### src/rtl/judge_pkg.sv
// judge_pkg: types and constants shared by the frame judge sequencer
// (judge_frame_ctrl) and its debounce stage (judge_debounce).
//   - colour codes for the 2-bit frame decision / published result
//   - FSM state encoding for the frame sequencer
//   - streak counter width (CONFIRM is limited to 1..15)
package judge_pkg;

    localparam logic [1:0] COL_NONE  = 2'b00;
    localparam logic [1:0] COL_RED   = 2'b01;
    localparam logic [1:0] COL_GREEN = 2'b10;

    localparam int unsigned STREAK_W = 4;

    typedef enum logic [1:0] {
        ST_IDLE   = 2'd0,
        ST_WAIT   = 2'd1,
        ST_ACCUM  = 2'd2,
        ST_DECIDE = 2'd3
    } state_t;

endpackage

### src/rtl/judge_debounce.sv
// judge_debounce: multi-frame debounce of the per-frame colour decision.
// Keeps a candidate colour and a streak of consecutive identical decisions;
// the published result switches to the candidate once the streak reaches
// CONFIRM.
// Ports:
//   clk, rst      clock, asynchronous active-high reset
//   clear         run disabled: drop candidate/streak, force result to none
//   abort         frame aborted: restart the streak, keep the result
//   decide        one-cycle strobe carrying a completed frame decision
//   decision[1:0] colour decided for the frame that just ended
//   result[1:0]   debounced colour
//   result_valid  one-cycle pulse per decided frame
module judge_debounce
    import judge_pkg::*;
#(
    parameter int unsigned CONFIRM = 3
) (
    input  logic       clk,
    input  logic       rst,
    input  logic       clear,
    input  logic       abort,
    input  logic       decide,
    input  logic [1:0] decision,
    output logic [1:0] result,
    output logic       result_valid
);

    localparam logic [STREAK_W-1:0] CONF = STREAK_W'(CONFIRM);

    logic [1:0]          cand;
    logic [1:0]          cand_next;
    logic [STREAK_W-1:0] streak;
    logic [STREAK_W-1:0] streak_next;

    always_comb begin
        cand_next   = cand;
        streak_next = streak;
        if (decision == cand) begin
            streak_next = (streak >= CONF) ? CONF : streak + 1'b1;
        end else begin
            cand_next   = decision;
            streak_next = STREAK_W'(1);
        end
    end

    always_ff @(posedge clk or posedge rst) begin
        if (rst) begin
            cand         <= COL_NONE;
            streak       <= '0;
            result       <= COL_NONE;
            result_valid <= 1'b0;
        end else begin
            result_valid <= 1'b0;
            if (clear) begin
                cand   <= COL_NONE;
                streak <= '0;
                result <= COL_NONE;
            end else if (abort) begin
                streak <= '0;
            end else if (decide) begin
                cand         <= cand_next;
                streak       <= streak_next;
                result_valid <= 1'b1;
                if (streak_next == CONF) begin
                    result <= cand_next;
                end
            end
        end
    end

endmodule

### src/rtl/judge_frame_ctrl.sv
// judge_frame_ctrl: frame-level sequencer for the red/green pixel classifier.
// Tracks the pixel position from pix_valid, counts classifier hits inside a
// programmable ROI, decides red/green/none once per frame and hands the
// decision to judge_debounce, which publishes a stable colour code.
// Optional build macro: JUDGE_FRAME_DBG_CNT_EN adds dbg_r_cnt/dbg_g_cnt,
// snapshots of the hit counters taken at each frame decision.
// Ports:
//   clk, rst        clock, asynchronous active-high reset
//   enable          run enable; low returns to IDLE and clears the result
//   frame_start     one-cycle start-of-frame pulse
//   pix_valid       active pixel present this cycle
//   red_hit         classifier red flag for the current pixel
//   green_hit       classifier green flag for the current pixel
//   result[1:0]     debounced colour: 00 none, 01 red, 10 green
//   result_valid    one-cycle pulse after every completed frame
//   busy            high in ACCUM or DECIDE
//   dbg_r_cnt/dbg_g_cnt  (macro only) counter snapshots from the last decision
module judge_frame_ctrl
    import judge_pkg::*;
#(
    parameter int H_ACT   = 640,
    parameter int V_ACT   = 480,
    parameter int ROI_X0  = 0,
    parameter int ROI_X1  = 639,
    parameter int ROI_Y0  = 0,
    parameter int ROI_Y1  = 479,
    parameter int CNT_W   = 16,
    parameter int THRESH  = 200,
    parameter int CONFIRM = 3
) (
    input  logic       clk,
    input  logic       rst,
    input  logic       enable,
    input  logic       frame_start,
    input  logic       pix_valid,
    input  logic       red_hit,
    input  logic       green_hit,
    output logic [1:0] result,
    output logic       result_valid,
    output logic       busy
`ifdef JUDGE_FRAME_DBG_CNT_EN
    ,
    output logic [CNT_W-1:0] dbg_r_cnt,
    output logic [CNT_W-1:0] dbg_g_cnt
`endif
);

    localparam int X_W = (H_ACT > 1) ? $clog2(H_ACT) : 1;
    localparam int Y_W = (V_ACT > 1) ? $clog2(V_ACT) : 1;

    state_t           state;
    state_t           state_next;
    logic [X_W-1:0]   x;
    logic [Y_W-1:0]   y;
    logic [CNT_W-1:0] r_cnt;
    logic [CNT_W-1:0] g_cnt;

    logic start_frame;
    logic accept;
    logic decide;
    logic abort;
    logic clear;
    logic x_last;
    logic y_last;
    logic in_roi;
    logic [1:0] decision;

    // Signed 32-bit copies so ROI bounds of 0 do not produce always-true
    // unsigned comparisons.
    int x_i;
    int y_i;
    assign x_i = int'(x);
    assign y_i = int'(y);

    assign x_last = (x == X_W'(H_ACT - 1));
    assign y_last = (y == Y_W'(V_ACT - 1));
    assign in_roi = (x_i >= ROI_X0) && (x_i <= ROI_X1) &&
                    (y_i >= ROI_Y0) && (y_i <= ROI_Y1);

    always_ff @(posedge clk or posedge rst) begin
        if (rst) begin
            state <= ST_IDLE;
        end else begin
            state <= state_next;
        end
    end

    // frame_start in ACCUM takes priority over a coincident pixel: the frame
    // is aborted and that pixel is dropped.  frame_start in DECIDE skips WAIT.
    always_comb begin
        state_next  = state;
        start_frame = 1'b0;
        accept      = 1'b0;
        decide      = 1'b0;
        abort       = 1'b0;
        clear       = 1'b0;
        if (!enable) begin
            state_next = ST_IDLE;
            clear      = 1'b1;
        end else begin
            case (state)
                ST_IDLE: state_next = ST_WAIT;
                ST_WAIT: begin
                    if (frame_start) begin
                        start_frame = 1'b1;
                        state_next  = ST_ACCUM;
                    end
                end
                ST_ACCUM: begin
                    if (frame_start) begin
                        start_frame = 1'b1;
                        abort       = 1'b1;
                    end else if (pix_valid) begin
                        accept = 1'b1;
                        if (x_last && y_last) begin
                            state_next = ST_DECIDE;
                        end
                    end
                end
                ST_DECIDE: begin
                    decide = 1'b1;
                    if (frame_start) begin
                        start_frame = 1'b1;
                        state_next  = ST_ACCUM;
                    end else begin
                        state_next = ST_WAIT;
                    end
                end
                default: state_next = ST_IDLE;
            endcase
        end
    end

    assign busy = (state == ST_ACCUM) || (state == ST_DECIDE);

    always_ff @(posedge clk or posedge rst) begin
        if (rst) begin
            x     <= '0;
            y     <= '0;
            r_cnt <= '0;
            g_cnt <= '0;
        end else if (clear || start_frame) begin
            x     <= '0;
            y     <= '0;
            r_cnt <= '0;
            g_cnt <= '0;
        end else if (accept) begin
            if (x_last) begin
                x <= '0;
                y <= y_last ? '0 : y + 1'b1;
            end else begin
                x <= x + 1'b1;
            end
            if (in_roi && red_hit && (r_cnt != '1)) begin
                r_cnt <= r_cnt + 1'b1;
            end
            if (in_roi && green_hit && (g_cnt != '1)) begin
                g_cnt <= g_cnt + 1'b1;
            end
        end
    end

    always_comb begin
        decision = COL_NONE;
        if ((r_cnt >= CNT_W'(THRESH)) && (r_cnt > g_cnt)) begin
            decision = COL_RED;
        end else if ((g_cnt >= CNT_W'(THRESH)) && (g_cnt > r_cnt)) begin
            decision = COL_GREEN;
        end
    end

    judge_debounce #(
        .CONFIRM (CONFIRM)
    ) u_debounce (
        .clk          (clk),
        .rst          (rst),
        .clear        (clear),
        .abort        (abort),
        .decide       (decide),
        .decision     (decision),
        .result       (result),
        .result_valid (result_valid)
    );

`ifdef JUDGE_FRAME_DBG_CNT_EN
    always_ff @(posedge clk or posedge rst) begin
        if (rst) begin
            dbg_r_cnt <= '0;
            dbg_g_cnt <= '0;
        end else if (decide) begin
            dbg_r_cnt <= r_cnt;
            dbg_g_cnt <= g_cnt;
        end
    end
`endif

endmodule
### config.mk
export PLATFORM = ihp-sg13g2
export DESIGN_NAME = judge_frame_ctrl
export DESIGN_NICKNAME = d
export VERILOG_FILES = /design/src/rtl/judge_pkg.sv /design/src/rtl/judge_debounce.sv /design/src/rtl/judge_frame_ctrl.sv
export SDC_FILE = /design/constraint.sdc
export NUM_CORES = 1
export LEC_CHECK = 0
export BUFFER_PORTS_ARGS = -buffer_cell sg13g2_buf_2
export CORE_MARGIN = 20
export CORE_UTILIZATION = 55
export DETAILED_ROUTE_END_ITERATION = 16
export PLACE_DENSITY_LB_ADDON = 0.2
export SLEW_MARGIN = 20
export SYNTH_ARGS = -nofsm -noshare
export SYNTH_HDL_FRONTEND = slang
export SYNTH_SLANG_ARGS = --single-unit
export TNS_END_PERCENT = 10
### constraint.sdc
create_clock -name clk -period 1.63 [get_ports clk]
set_input_delay 0.489 -clock clk [delete_from_list [all_inputs] [get_ports clk]]
set_output_delay 0.489 -clock clk [all_outputs]
set_load 0.01 [all_outputs]
### ihp-sg13g2_excerpts/config.mk
# From ihp-sg13g2/config.mk (excerpt)
# The design's config.mk overrides what is set with ?=.
export DONT_USE_CELLS += \
sg13g2_lgcp_1 \
sg13g2_sighold \
sg13g2_slgcp_1 \
sg13g2_dfrbp_2
export CORE_MARGIN ?= 17.5
export PLACE_DENSITY ?= 0.65
export MIN_ROUTING_LAYER    ?= Metal2
export MAX_ROUTING_LAYER    ?= Metal5
### ihp-sg13g2_excerpts/tech.lef
# From ihp-sg13g2/lef/sg13g2_tech.lef (excerpt)
LAYER Metal1
  TYPE ROUTING ;
  DIRECTION HORIZONTAL ;
  PITCH 0.42 ;
  WIDTH 0.16 ;
END Metal1
LAYER Metal2
  TYPE ROUTING ;
  DIRECTION VERTICAL ;
  PITCH 0.48 ;
  WIDTH 0.20 ;
END Metal2
LAYER Metal3
  TYPE ROUTING ;
  DIRECTION HORIZONTAL ;
  PITCH 0.42 ;
  WIDTH 0.20 ;
END Metal3
LAYER Metal4
  TYPE ROUTING ;
  DIRECTION VERTICAL ;
  PITCH 0.48 ;
  WIDTH 0.20 ;
END Metal4
LAYER Metal5
  TYPE ROUTING ;
  DIRECTION HORIZONTAL ;
  PITCH 0.42 ;
  WIDTH 0.20 ;
END Metal5
# From ihp-sg13g2/lef/sg13g2_stdcell.lef (excerpt)
SITE CoreSite
  CLASS CORE ;
  SIZE 0.48 BY 3.78 ;
END CoreSite
### ihp-sg13g2_excerpts/setRC.tcl
# From ihp-sg13g2/setRC.tcl (excerpt)
# kohm/um and pF/um, for estimates until the routed wires are extracted.
set_layer_rc -layer Metal2 -resistance 2.53519E-03 -capacitance 1.69121E-04
set_layer_rc -layer Metal3 -resistance 1.54329E-03 -capacitance 1.82832E-04
set_layer_rc -layer Metal4 -resistance 6.31424E-04 -capacitance 1.66454E-04
set_layer_rc -layer Metal5 -resistance 6.84051E-04 -capacitance 8.57431E-05
set_wire_rc -signal -resistance 2.07259E-03 -capacitance 1.73072E-04
set_wire_rc -clock -resistance 2.48603E-03 -capacitance 1.44812E-04
### ihp-sg13g2_excerpts/cells.lib
/* An excerpt, not the whole library; the values are those that the flow read. It holds, for a
   selection of cell families, the type with the most instances after synthesis of the first run. It
   also covers part of the worst setup path after synthesis of the first run. Some of that path's
   arcs have their delay table, with only the index points near the path's slews and loads. Of an
   arc's conditions, only those that set its delay on the path are kept. The other tables are
   samples, cut to their first index points. Everything else is left out. */
/* ihp-sg13g2/lib/sg13g2_stdcell_typ_1p20V_25C.lib */
library (sg13g2_stdcell_typ_1p20V_25C) {
  delay_model : table_lookup;
  capacitive_load_unit (1,pf);
  leakage_power_unit : "1pW";
  time_unit : "1ns";
  voltage_unit : "1V";
  nom_temperature : 25;
  nom_voltage : 1.2;
  operating_conditions (sg13g2_stdcell_typ_1p20V_25C) {
    process : 1;
    temperature : 25;
    voltage : 1.2;
  }
  power_lut_template (POWER_7x7ds1) {
    variable_1 : input_transition_time;
    variable_2 : total_output_net_capacitance;
  }
  lu_table_template (TIMING_DELAY_7x7ds1) {
    variable_1 : input_net_transition;
    variable_2 : total_output_net_capacitance;
  }
  power_lut_template (passive_POWER_7x1ds1) {
    variable_1 : input_transition_time;
  }
  cell (sg13g2_and2_1) {
    area : 9.072;
    pin (X) {
      direction : "output";
      function : "(A*B)";
      timing () {
        related_pin : "B";
        timing_sense : positive_unate;
        timing_type : combinational;
        cell_rise (TIMING_DELAY_7x7ds1) {
          index_1 ("0.0186, 0.0966");
          index_2 ("0.001, 0.0234");
          values ( \
            "0.0708644, 0.139707", \
            "0.101782, 0.171414" \
          );
        }
      }
    }
    pin (A) {
      direction : "input";
      capacitance : 0.00254256;
      rise_capacitance : 0.00254437;
      fall_capacitance : 0.00254074;
    }
    pin (B) {
      direction : "input";
      capacitance : 0.00253612;
      rise_capacitance : 0.0025895;
      fall_capacitance : 0.00248274;
    }
  }
  cell (sg13g2_and3_1) {
    area : 12.7008;
    pin (X) {
      direction : "output";
      function : "(A*B*C)";
      timing () {
        related_pin : "C";
        timing_sense : positive_unate;
        timing_type : combinational;
        cell_rise (TIMING_DELAY_7x7ds1) {
          index_1 ("0.0186, 0.0966, 0.174");
          index_2 ("0.001, 0.0234, 0.039");
          values ( \
            "0.102966, 0.178324, 0.22243", \
            "0.132, 0.208011, 0.252019", \
            "0.152779, 0.230248, 0.274508" \
          );
        }
      }
    }
    pin (A) {
      direction : "input";
      capacitance : 0.00253572;
      rise_capacitance : 0.0025286;
      fall_capacitance : 0.00254283;
    }
    pin (B) {
      direction : "input";
      capacitance : 0.00251441;
      rise_capacitance : 0.00255653;
      fall_capacitance : 0.00247229;
    }
    pin (C) {
      direction : "input";
      capacitance : 0.00252248;
      rise_capacitance : 0.00257661;
      fall_capacitance : 0.00246835;
    }
  }
  cell (sg13g2_and4_1) {
    area : 14.5152;
    pin (X) {
      direction : "output";
      function : "(A*B*C*D)";
      timing () {
        related_pin : "D";
        timing_sense : positive_unate;
        timing_type : combinational;
        cell_rise (TIMING_DELAY_7x7ds1) {
          index_1 ("0.0186, 0.0966, 0.174");
          index_2 ("0.001, 0.0234");
          values ( \
            "0.139669, 0.222515", \
            "0.167619, 0.250848", \
            "0.188147, 0.272422" \
          );
        }
      }
    }
    pin (A) {
      direction : "input";
      capacitance : 0.00236977;
      rise_capacitance : 0.0023564;
      fall_capacitance : 0.00238314;
    }
    pin (B) {
      direction : "input";
      capacitance : 0.00249579;
      rise_capacitance : 0.00253026;
      fall_capacitance : 0.00246131;
    }
    pin (C) {
      direction : "input";
      capacitance : 0.00249119;
      rise_capacitance : 0.00253497;
      fall_capacitance : 0.00244741;
    }
    pin (D) {
      direction : "input";
      capacitance : 0.00249915;
      rise_capacitance : 0.00255237;
      fall_capacitance : 0.00244592;
    }
  }
  cell (sg13g2_buf_2) {
    area : 9.072;
    pin (X) {
      direction : "output";
      function : "A";
      timing () {
        related_pin : "A";
        timing_sense : positive_unate;
        timing_type : combinational;
        cell_rise (TIMING_DELAY_7x7ds1) {
          index_1 ("0.0186, 0.0966, 0.174");
          index_2 ("0.001, 0.0468, 0.078");
          values ( \
            "0.0560683, 0.126202, 0.169967", \
            "0.0935084, 0.164723, 0.20844", \
            "0.117733, 0.190429, 0.234213" \
          );
        }
      }
    }
    pin (A) {
      direction : "input";
      capacitance : 0.00261926;
      rise_capacitance : 0.002663;
      fall_capacitance : 0.00257552;
    }
  }
  cell (sg13g2_dfrbpq_1) {
    area : 48.9888;
    cell_leakage_power : 510.516;
    pin (Q) {
      direction : "output";
      function : "IQ";
    }
    pin (CLK) {
      direction : "input";
      capacitance : 0.00276968;
      rise_capacitance : 0.00296935;
      fall_capacitance : 0.00253673;
      internal_power () {
        rise_power (passive_POWER_7x1ds1) {
          index_1 ("0.0186, 0.0966");
          values ( \
            "0.0110468, 0.0106605" \
          );
        }
      }
    }
    pin (D) {
      direction : "input";
      capacitance : 0.00141962;
      rise_capacitance : 0.00140953;
      fall_capacitance : 0.00142972;
    }
    pin (RESET_B) {
      direction : "input";
      capacitance : 0.00508666;
      rise_capacitance : 0.00509659;
      fall_capacitance : 0.00507838;
    }
    ff (IQ,IQN) {
      clear : "RESET_B'";
      clocked_on : "CLK";
      next_state : "D";
    }
  }
  cell (sg13g2_inv_1) {
    area : 5.4432;
    cell_leakage_power : 63.0032;
    pin (Y) {
      direction : "output";
      function : "!(A)";
    }
    pin (A) {
      direction : "input";
      capacitance : 0.00286745;
      rise_capacitance : 0.0029192;
      fall_capacitance : 0.00281571;
    }
  }
  cell (sg13g2_nand2_1) {
    area : 7.2576;
    cell_leakage_power : 81.2456;
    pin (Y) {
      direction : "output";
      function : "!(A*B)";
    }
    pin (A) {
      direction : "input";
      capacitance : 0.00288593;
      rise_capacitance : 0.00292764;
      fall_capacitance : 0.00284422;
    }
    pin (B) {
      direction : "input";
      capacitance : 0.00297812;
      rise_capacitance : 0.00309603;
      fall_capacitance : 0.0028602;
    }
  }
  cell (sg13g2_nor2_1) {
    area : 7.2576;
    cell_leakage_power : 82.9235;
    pin (Y) {
      direction : "output";
      function : "!(A+B)";
      internal_power () {
        related_pin : "B";
        rise_power (POWER_7x7ds1) {
          index_1 ("0.0186, 0.0966, 0.174");
          index_2 ("0.001, 0.0234");
          values ( \
            "0.00214703, 0.00254861", \
            "0.00206685, 0.00230515", \
            "0.00221496, 0.00228389" \
          );
        }
      }
    }
    pin (A) {
      direction : "input";
      capacitance : 0.00304068;
      rise_capacitance : 0.00301218;
      fall_capacitance : 0.00306918;
    }
    pin (B) {
      direction : "input";
      capacitance : 0.00291906;
      rise_capacitance : 0.00299277;
      fall_capacitance : 0.00284534;
    }
  }
  cell (sg13g2_nor2_2) {
    area : 10.8864;
    pin (Y) {
      direction : "output";
      function : "!(A+B)";
      timing () {
        related_pin : "B";
        timing_sense : negative_unate;
        timing_type : combinational;
        cell_rise (TIMING_DELAY_7x7ds1) {
          index_1 ("0.0186, 0.0966");
          index_2 ("0.001, 0.0234, 0.039");
          values ( \
            "0.0310609, 0.0993172, 0.144975", \
            "0.0515849, 0.133242, 0.179925" \
          );
        }
      }
    }
    pin (A) {
      direction : "input";
      capacitance : 0.00580332;
      rise_capacitance : 0.0057576;
      fall_capacitance : 0.00584904;
    }
    pin (B) {
      direction : "input";
      capacitance : 0.00560432;
      rise_capacitance : 0.00575112;
      fall_capacitance : 0.00545751;
    }
  }
  cell (sg13g2_nor2b_2) {
    area : 12.7008;
    pin (Y) {
      direction : "output";
      function : "!(A+!B_N)";
      timing () {
        related_pin : "B_N";
        timing_sense : positive_unate;
        timing_type : combinational;
        cell_rise (TIMING_DELAY_7x7ds1) {
          index_1 ("0.0186, 0.0966");
          index_2 ("0.001, 0.0468, 0.078");
          values ( \
            "0.0785573, 0.213982, 0.30378", \
            "0.116584, 0.252127, 0.34221" \
          );
        }
      }
    }
    pin (A) {
      direction : "input";
      capacitance : 0.00567165;
      rise_capacitance : 0.00582798;
      fall_capacitance : 0.00551533;
    }
    pin (B_N) {
      direction : "input";
      capacitance : 0.00268047;
      rise_capacitance : 0.00272502;
      fall_capacitance : 0.00263592;
    }
  }
  cell (sg13g2_xnor2_1) {
    area : 14.5152;
    pin (Y) {
      direction : "output";
      function : "!(A^B)";
      timing () {
        related_pin : "B";
        timing_sense : positive_unate;
        timing_type : combinational;
        when : "A";
        cell_rise (TIMING_DELAY_7x7ds1) {
          index_1 ("0.0186, 0.0966");
          index_2 ("0.001, 0.0234, 0.039");
          values ( \
            "0.0680719, 0.134896, 0.177704", \
            "0.100331, 0.168662, 0.211868" \
          );
        }
      }
    }
    pin (A) {
      direction : "input";
      capacitance : 0.00562179;
      rise_capacitance : 0.00565498;
      fall_capacitance : 0.0055886;
    }
    pin (B) {
      direction : "input";
      capacitance : 0.00508831;
      rise_capacitance : 0.00510961;
      fall_capacitance : 0.00506701;
    }
  }
  cell (sg13g2_xor2_1) {
    area : 14.5152;
    cell_leakage_power : 184.817;
    pin (X) {
      direction : "output";
      function : "(A^B)";
    }
    pin (A) {
      direction : "input";
      capacitance : 0.00574527;
      rise_capacitance : 0.00581365;
      fall_capacitance : 0.00567688;
    }
    pin (B) {
      direction : "input";
      capacitance : 0.00513561;
      rise_capacitance : 0.00521677;
      fall_capacitance : 0.00505445;
    }
  }
}
==> Word-level counts from Yosys, hierarchy flattened <==
Cells that the tools add are included.
W data, S select, Z words.
{ "totals": {"register_bits": 62, "latchBits": 0, "mem_bits_rw": 0, "rom_bits": 0, "input_bits": 7, "out_inout_bits": 4, "wordCells": 114, "mem_count": 0} }
{ "op_classes": {"add_sub_neg": 5, "n_mul": 0, "div": 0, "order_cmp": 9, "n_eq_ne": 17, "n_shift": 0, "n_mux": 50, "bitwise_logic": 0, "reduce_logical": 24} }
{ "ops": {"columns": ["operator", "count"], "rows": [
  ["$mux W16", 6],
  ["$mux W9", 4],
  ["$add A16 B1 Y16 const B", 2],
  ["$ge A16 B8 Y1 const B", 2],
  ["$gt A16 B16 Y1", 2],
  ["$mux W2", 16],
  ["$ne A16 B16 Y1 const B", 2],
  ["$mux W10", 3],
  ["$mux W4", 5],
  ["$mux W1", 15],
  ["$ne A3 B3 Y1 const B", 4],
  ["$add A10 B1 Y10 const B", 1],
  ["$eq A10 B10 Y1 const B", 1],
  ["$ge A10 B1 Y1 const B", 1],
  ["$le A10 B10 Y1 const B", 1],
  ["$logic_and A1 B1 Y1", 10],
  ["$add A9 B1 Y9 const B", 1],
  ["$eq A9 B9 Y1 const B", 1],
  ["$ge A9 B1 Y1 const B", 1],
  ["$le A9 B9 Y1 const B", 1],
  ["$pmux W2 S4", 1],
  ["$reduce_and A2 Y1", 4],
  ["$reduce_bool A2 Y1", 4],
  ["$add A4 B1 Y4 const B", 1],
  ["13 further kinds", 16]
]} }

==> Longest topological paths before layout <==
Gate-level depths: netlist of the first run.
{ "depth": {"ltp_word": 11, "ltp_mapped": 10, "ltp_nobuf": 9} }

==> Hierarchy <==
From an unflattened synthesis of the first run, not the netlist that was laid out.
{ "hier_totals": {"hier_cells": 424, "hier_area_um2": 6519.1} }
{ "by_module_without_submodules": {"columns": ["module", "instances", "cells_each", "area_per_inst_um2", "seq_area_each_um2"], "rows": [
  ["judge_frame_ctrl", 1, 390, 5898.6, 2596.4],
  ["judge_debounce", 1, 34, 620.5, 342.9]
]} }

==> Worst setup path after synthesis of the first run <==
Ideal clock, no wire load.
{ "synth_path": {"kind": "input to register", "from": "input port frame_start", "to": "register r_cnt[14]", "setup_time_ps": 124, "arrival_ps": 1629, "t_required_ps": 1506, "setup_slack_ps": -123, "cell_stages": 10, "path_buffers": 1, "path_cell_list": "nor2_2 -> and4_1 -> buf_2 -> and3_1 -> and3_1 -> and2_1 -> nor2b_2 -> and3_1 -> xnor2_1 -> nor2_1"} }
{ "synth_between": {"elab_chain_cells": 6, "word_cells_on_any_way": 11, "cone_classes": "7 x mux; 4 x reduce/logical"} }
{ "synth_lines": {"columns": ["element", "line", "rtl"], "rows": [
  ["from (decl)", "judge_frame_ctrl.sv:34", "input logic frame_start,"],
  ["$mux W1", "judge_frame_ctrl.sv:104, judge_frame_ctrl.sv:110, judge_frame_ctrl.sv:122", null],
  ["$mux W1", null, null],
  ["$mux W1", "judge_frame_ctrl.sv:97", "if (!enable) begin"],
  ["$logic_or A1 B1 Y1", "judge_frame_ctrl.sv:142", "end else if (clear || start_frame) begin"],
  ["$reduce_bool A2 Y1 (no line)", null, null],
  ["$reduce_and A2 Y1 (no line)", null, null],
  ["to (signal assigned)", "judge_frame_ctrl.sv:155", "r_cnt <= r_cnt + 1'b1;"],
  ["to (decl)", "judge_frame_ctrl.sv:55", "logic [CNT_W-1:0] r_cnt;"]
]} }
Parallel ways exist; a longest one is shown, timed or not.
A chain may end at the register's enable or synchronous reset.

==> Worst setup path after layout of the first run <==
{ "layout_path": {"from": "register g_cnt[9]", "to": "register u_debounce.result[1]"} }
{ "layout_between": {"elab_chain_cells": 10, "word_cells_on_any_way": 17, "cone_classes": "3 x order compare; 3 x eq/ne; 8 x mux; 3 x reduce/logical"} }
{ "layout_lines": {"columns": ["element", "line", "rtl"], "rows": [
  ["from (decl)", "judge_frame_ctrl.sv:56", "logic [CNT_W-1:0] g_cnt;"],
  ["from (signal assigned)", "judge_frame_ctrl.sv:158", "g_cnt <= g_cnt + 1'b1;"],
  ["$ge A16 B8 Y1 / $gt A16 B16 Y1 (equally long branches)", "judge_frame_ctrl.sv:167", "end else if ((g_cnt >= CNT_W'(THRESH)) && (g_cnt > r_cnt)) begin"],
  ["$logic_and A1 B1 Y1", "judge_frame_ctrl.sv:167", null],
  ["$mux W2", "judge_frame_ctrl.sv:167", null],
  ["$mux W2 (*)", "judge_frame_ctrl.sv:165", "if ((r_cnt >= CNT_W'(THRESH)) && (r_cnt > g_cnt)) begin"],
  ["parallel branches: the longest is 6 deep, another holds $mux W4", null, null],
  ["to (signal assigned)", "judge_debounce.sv:65", "result <= cand_next;"],
  ["to (decl)", "judge_debounce.sv:24", "output logic [1:0] result,"]
]} }
Every way passes the cells marked *. The select of a mux whose other input is x is not followed.

==> The excerpt's cells in the synthesized netlist of the first run <==
{ "synth_cell_usage": {"columns": ["cell_type", "count", "area_um2"], "rows": [
  ["dfrbpq_1", 60, 2939.3],
  ["nor2_1", 60, 435.5],
  ["xor2_1", 28, 406.4],
  ["xnor2_1", 27, 391.9],
  ["nand2_1", 26, 188.7],
  ["inv_1", 17, 92.5],
  ["and2_1", 14, 127.0],
  ["and4_1", 7, 101.6],
  ["and3_1", 6, 76.2],
  ["nor2_2", 2, 21.8],
  ["buf_2", 2, 18.1],
  ["nor2b_2", 1, 12.7],
  ["types not in the excerpt (21)", 135, 1413.2],
  ["all cells", 385, 6225.0]
]} }

==> Slew, load and delay along the worst setup path after synthesis of the first run <==
Ideal clock, no wire load.
{ "synth_path_start": {"kind": "input to register", "port_arrival_ns": 0.4890} }
{ "synth_arcs": {"columns": ["cell_type", "pins", "edge_in_out", "input_transition_ns", "fanout", "output_load_pF", "cell_delay_ns", "t_out_ns"], "rows": [
  ["nor2_2", "B -> Y", "fall -> rise", 0.0000, 3, 0.0087, 0.0484, 0.5374],
  ["and4_1", "D -> X", "rise -> rise", 0.0574, 1, 0.0027, 0.1598, 0.6972],
  ["buf_2", "A -> X", "rise -> rise", 0.0386, 9, 0.0292, 0.1090, 0.8062],
  ["and3_1", "B -> X", "rise -> rise", 0.0702, 2, 0.0056, 0.1352, 0.9413],
  ["and3_1", "B -> X", "rise -> rise", 0.0430, 4, 0.0134, 0.1506, 1.0919],
  ["and2_1", "B -> X", "rise -> rise", 0.0715, 5, 0.0171, 0.1418, 1.2337],
  ["nor2b_2", "B_N -> Y", "rise -> rise", 0.0826, 3, 0.0108, 0.1387, 1.3724],
  ["and3_1", "C -> X", "rise -> rise", 0.0752, 1, 0.0051, 0.1380, 1.5103],
  ["xnor2_1", "B -> Y", "rise -> rise", 0.0420, 1, 0.0030, 0.0837, 1.5941],
  ["nor2_1", "B -> Y", "rise -> fall", 0.0623, 1, 0.0014, 0.0351, 1.6292]
]} }
{ "synth_path_end": {"arrival_ns": 1.6292, "t_required_ns": 1.5062, "setup_slack_ns": -0.1230} }

==> out/metrics.yaml, run 1 <==
status: "finished, violations left"
violations: "fanout limit, setup timing"
p_sw_uw: 488.9
finalWorstSetupSlack_ns: -0.06178
rr_worst_depth: 10
p_sw_share_pct: 14.98
vias: 2939
clockBufferDepth: 2
clock-sinks: 60
grt_pass1_wl_mm: 16.91
worst_ir_drop_vdd_mv: 4.807
r2r_start: "g_cnt[9]$_DFFE_PP0P_"
r2r_slack_ns: -0.06
crit_type: "flip-flop to flip-flop"
slew-limit-headroom_pct: 88.31
p_int_uw: 2775
setup.worst_path.start: "g_cnt[9]$_DFFE_PP0P_"
final_common_cell: "buf_1"
avgRoutedWirePerCell_um: 20.71
gp_congestion: 0.4720
ctsHoldBuffers: 0
yosys_warnings: 1
ant_nets: 0
total_leakage_power_uw: 0.2533
synth_area_um2: 6225
vias_per_cell: 5.878
fin_crit_ns: 1.692
min-delay-start: "u_debounce.streak[0]$_DFFE_PP0P_"
rsz0062_at_grt: "yes"
row_count: 27
postRouteWirelength_mm: 10.35
min_delay_path_depth: 2
yosysUniqueCellTypes: 33
die_height_um: 146.4
placed_area_um2: 6915
seq_area_frac_synth_pct: 47.22
top_layer: "Metal5"
drt_iter0_markers: 166
taps: 0
start_kind: "flip-flop"
hold_viol: 0
grt.total_usage_pct: 6.820
fin_area_um2: 7372
drive_above_1_share_pct: 11.40
crit_path_end_kind: "flip-flop"
crit_fanout: 5
drv_slew: 0
final-setup-viol-count: 2
first_pass_iters: 4
drv_fanout: 1
p_comb_share_pct: 2.8
worstPathRequired_ns: 1.84
clock_latency_ns: 0.33
power.share.sequential_pct: 61.4
yosys_register_bits: 60
antenna_found_initial: 0
cp.arrival_ns: 1.91
skew_ns: 0.003748
avgSynthCellArea_um2: 16.17
cts.clk_slew.worst_paths_ns: 0.03
routed-wl-metal3_mm: 4.417
diodes: 0
drt-metal2-wl_mm: 5.667
p_total_uw: 3264
whs_ns: 0.3072
cts_buffers: 17
period_share_pct: 103.8
cap_violations: 0
fin_nets: 505
syn_inst: 385
hp-class: "flip-flop to flip-flop"
area_growth_pct: 18.42
cts-root-buf: "buf_4"
drc: 0
nFillCells: 542
powerDensity_nw_per_um2: 442.8
grt_overflow_total: 0
clock.fmax_mhz: 591.1
htree_num_levels: 4
core-area_um2: 10830
die_x_um: 146.4
grt_max_degree: 17
layout_common_cells: "buf_1, nor2_1, dfrbpq_1"
route.metal4.wl_um: 252
setup_tns_ns: -0.1191
pin_count: 11
cts_tree: "built"
clock_power_share_pct: 35.9
initial_core_util_pct: 57.50
fp.dieArea_um2: 21430
io_buffers: 10
synth_nets: 392
worst_slew_pin_slew_ns: 0.2931
hpwl_mm: 7.979
hold_end: "u_debounce.streak[0]$_DFFE_PP0P_"
r2r_end: "u_debounce.result[1]$_DFFE_PP0P_"
grt_pass1_vias: 2952
registers in the layout (all words and copies together), names as in the netlist:
| signal | flops |
|---|---|
| r_cnt | 16 |
| u_debounce.result | 2 |
| u_debounce.result_valid | 1 |
| u_debounce.cand | 2 |
| state | 2 |
| u_debounce.streak | 2 |
| g_cnt | 16 |
| y | 9 |
| x | 10 |
timing repair:
item | in CTS | in global routing
endpoints found under the setup margin | 7 | 14
gates resized for setup | 5 | 3
setup buffers | 2 | 0
pin swaps | 5 | 5
worst max path at each step:
stage / endpoint / slack [ns]
floorplan: r_cnt[14]$_DFFE_PP0P_ / -0.10
global placement: r_cnt[8]$_DFFE_PP0P_ / -0.11
detailed placement: r_cnt[8]$_DFFE_PP0P_ / -0.19
CTS: u_debounce.result[1]$_DFFE_PP0P_ / -0.06
global route: u_debounce.result[1]$_DFFE_PP0P_ / -0.17
finish: u_debounce.result[1]$_DFFE_PP0P_ / -0.06
routing by layer:
metal	track usage, %	vias to the layer above
Metal1	-	1581
Metal2	17.48	1278
Metal3	10.64	76
Metal4	0	4
Metal5	0	-
power by group through the flow:
stage | sequential, µW | combinational, µW | clock [µW]
after floorplan | 2020 | 47.3 | 0
after global placement | 2020 | 88.9 | 0
after detailed placement | 2020 | 90.1 | 0
after CTS | 2000 | 90.4 | 1190
after global routing | 2000 | 99.8 | 1250
final | 2000 | 90.6 | 1170
worst max-delay path, cell delays in order (launching register included):
cell      delay, ns
dfrbpq_2       0.20
nand2b_1       0.09
a221oi_1       0.14
o21ai_1        0.10
a221oi_1       0.17
buf_2          0.13
nand3_1        0.10
a221oi_1       0.19
nand3b_1       0.12
and3_1         0.16
mux2_1         0.17
Yosys cell counts, drive strengths merged:
cell type,n,area [µm²]
nand2b,12,108.9
or2,2,18.14
nand3,18,163.3
dfrbpq,60,2939
and4,7,101.6
mux2,2,36.29
or3,2,25.40
and3,8,101.6
xor2,28,406.4
inv,17,92.53
and2,15,137.9
nor3,7,78.02
nand4,14,152.4
nor2,62,457.2
nor4,7,76.20
nand2,26,188.7
xnor2,27,391.9
buf,9,101.6
a21o,5,63.50
a221oi,5,72.58
o21ai,13,117.9
nor2b,13,121.6
nand3b,6,76.20
a21oi,15,141.5
a22oi,5,54.24
stage by stage:
step / utilization [%] / instances / setup slack, ns
after detailed placement: 63.87 / 477 / -0.1855
after CTS: 67.91 / 500 / -0.05922
after global placement: 63.87 / 477 / -0.1068
final: 68.09 / 500 / -0.06178
after global routing: 68.09 / 500 / -0.1666
after floorplan: - / 385 / -0.1047
cells by family (layout without fill, tap and decap cells):
group                     after synthesis  count (layout)  share of synthesized area, %
DFF                                    60              60                         47.22
and+or+nand+nor                       199             199                         29.03
AOI/OAI and AO/OA                      43              43                         7.225
buffers and inverters                  26             141                         3.119
muxes                                   2               2                        0.5829
xor gates and xnor gates               55              55                         12.82
area by class of cell:
class / count / area [µm²] / area share (%)
multi-input combinational: 299 / 3097 / 42.01
sequential: 60 / 2950 / 40.02
timing repair buffer: 103 / 816.5 / 11.08
clock buffer: 17 / 391.9 / 5.316
inverter: 17 / 94.35 / 1.280
clock inverter: 4 / 21.77 / 0.2953
(Power assumes the default switching activity.)
==> run 2: changes to the inputs <==
- SETUP_SLACK_MARGIN: unset -> 0.3
- SLEW_MARGIN: 20 -> 25
==> out/metrics.yaml, run 2 (synthesis results as in run 1) <==
status: "finished, violations left"
violations: "fanout limit, setup timing"
ctsHoldBuffers: 0
r2r_end: "u_debounce.result[1]$_DFFE_PP0P_"
fin_crit_ns: 1.689
slew-limit-headroom_pct: 89.54
crit_type: "flip-flop to flip-flop"
hp-class: "flip-flop to flip-flop"
layout_common_cells: "buf_1, nor2_1, dfrbpq_1"
start_kind: "flip-flop"
ant_nets: 0
period_share_pct: 103.6
drc: 0
drv_slew: 0
grt_max_degree: 17
whs_ns: 0.3073
clock_latency_ns: 0.33
initial_core_util_pct: 57.50
drv_fanout: 1
cts-root-buf: "buf_4"
skew_ns: 0.003192
grt_overflow_total: 0
vias: 2965
worst_slew_pin_slew_ns: 0.2622
grt_pass1_vias: 3000
cts_buffers: 17
cap_violations: 0
finalWorstSetupSlack_ns: -0.05859
final-setup-viol-count: 5
core-area_um2: 10830
clock-sinks: 60
crit_path_cell_trace: "nand2b_1 -> a221oi_1 -> o21ai_1 -> a221oi_1 -> buf_2 -> nand3_1 -> a221oi_1 -> nand3b_1 -> and3_1 -> mux2_1"
diodes: 0
cts.clk_slew.worst_paths_ns: 0.03
cp-endpoint: "u_debounce.result[1]$_DFFE_PP0P_"
rr_worst_depth: 10
htree_num_levels: 4
r2r_slack_ns: -0.06
crit_fanout: 4
setup.worst_path.start: "g_cnt[9]$_DFFE_PP0P_"
reg.largest.list: "g_cnt (16), r_cnt (16), x (10)"
rsz0062_at_grt: "yes"
r2r_start: "g_cnt[9]$_DFFE_PP0P_"
area_growth_pct: 21.51
clock.fmax_mhz: 592.2
crit_cells: 10
postRouteWirelength_mm: 10.58
first_pass_iters: 4
taps: 0
row_count: 27
drive_above_1_share_pct: 18.45
cp.arrival_ns: 1.90
avgRoutedWirePerCell_um: 20.99
gp_congestion: 0.4720
total_leakage_power_uw: 0.2466
cts_tree: "built"
powerDensity_nw_per_um2: 432.2
die_height_um: 146.4
pin_count: 11
worstPathRequired_ns: 1.84
cpMostUsedCell: "a221oi_1"
critPathMaxStageDelay_ns: 0.20
grt_pass1_wl_mm: 17.25
fp.dieArea_um2: 21430
placed_area_um2: 6915
clockBufferDepth: 2
crit_family: "compound AO/OA/AOI/OAI gates"
hold_viol: 0
fin_area_um2: 7564
min_delay_path_depth: 2
io_buffers: 10
worst_ir_drop_vdd_mv: 4.777
die_x_um: 146.4
fin_nets: 509
hpwl_mm: 7.979
final_common_cell: "buf_1"
setup_tns_ns: -0.1461
worst-path-buf-inv: 1
vias_per_cell: 5.883
drt_iter0_markers: 176
antenna_found_initial: 0
crit_path_end_kind: "flip-flop"
grt.total_usage_pct: 6.969
cp_slowest_cell: "dfrbpq_2"
[run 2: changes by cell type in the layout (fill, tap and decap cells not counted), moves of 3 or more]
| cell | before | now |
|---|---|---|
| nand2_2 | 1 | 11 |
| nand2_1 | 25 | 15 |
| buf_8 | 18 | 21 |
| dfrbpq_1 | 54 | 51 |
| nor2_1 | 60 | 56 |
| nor2_2 | 2 | 6 |
| buf_1 | 81 | 75 |
| buf_2 | 20 | 27 |
| dfrbpq_2 | 6 | 9 |
[run 2: where the power goes]
group	total, µW	switching [µW]	internal [µW]
logic	93.8	60.4	33.4
clock network	1170	426	745
registers	2000	4.46	2000
[run 2: how the worst min path moves through the flow]
stage / from / end / slack [ns]
final: u_debounce.streak[0]$_DFFE_PP0P_ / u_debounce.streak[0]$_DFFE_PP0P_ / 0.31
after global routing: u_debounce.streak[0]$_DFFE_PP0P_ / u_debounce.streak[0]$_DFFE_PP0P_ / 0.33
after CTS: u_debounce.streak[0]$_DFFE_PP0P_ / u_debounce.streak[0]$_DFFE_PP0P_ / 0.31
after detailed placement: u_debounce.streak[0]$_DFFE_PP0P_ / u_debounce.streak[0]$_DFFE_PP0P_ / 0.30
after global placement: u_debounce.streak[0]$_DFFE_PP0P_ / u_debounce.streak[0]$_DFFE_PP0P_ / 0.30
after floorplan: u_debounce.streak[0]$_DFFE_PP0P_ / u_debounce.streak[0]$_DFFE_PP0P_ / 0.28
[run 2: area by class of cell]
cell class	count	area [µm²]
repair buffers	107	907.2
fillers	521	3262
clock buffers	17	391.9
inverters	17	94.35
flip-flops and latches	60	2956
multi-input cells	299	3193
clock inverters	4	21.77
[run 2: metrics by stage]
stage / cells / worst slack, ns / utilization [%] / power [µW]
floorplan: 385 / -0.1047 / - / 2069
global placement: 477 / -0.1068 / 63.87 / 2111
detailed placement: 477 / -0.1855 / 63.87 / 2112
CTS: 502 / -0.05919 / 69.62 / 3289
global route: 504 / -0.1600 / 69.87 / 3353
finish: 504 / -0.05859 / 69.87 / 3269
[run 2: repair_timing]
item	CTS	global route
gates resized for setup	41	6
setup buffers	4	2
pin swaps	54	30
endpoints found under the setup margin	44	49
[run 2: worst min-delay path, cell delays in order, from the launching register on]
cell and delay [ns]:
dfrbpq_1 0.18, a21oi_1 0.07, a21oi_1 0.03
[run 2: routing by layer]
| layer | track usage (%) | up-vias | wire length, µm |
|---|---|---|---|
| Metal1 | - | 1592 | - |
| Metal5 | 0 | - | 17 |
| Metal2 | 18.30 | 1319 | 5921 |
| Metal4 | 0 | 2 | 236 |
| Metal3 | 10.54 | 52 | 4406 |
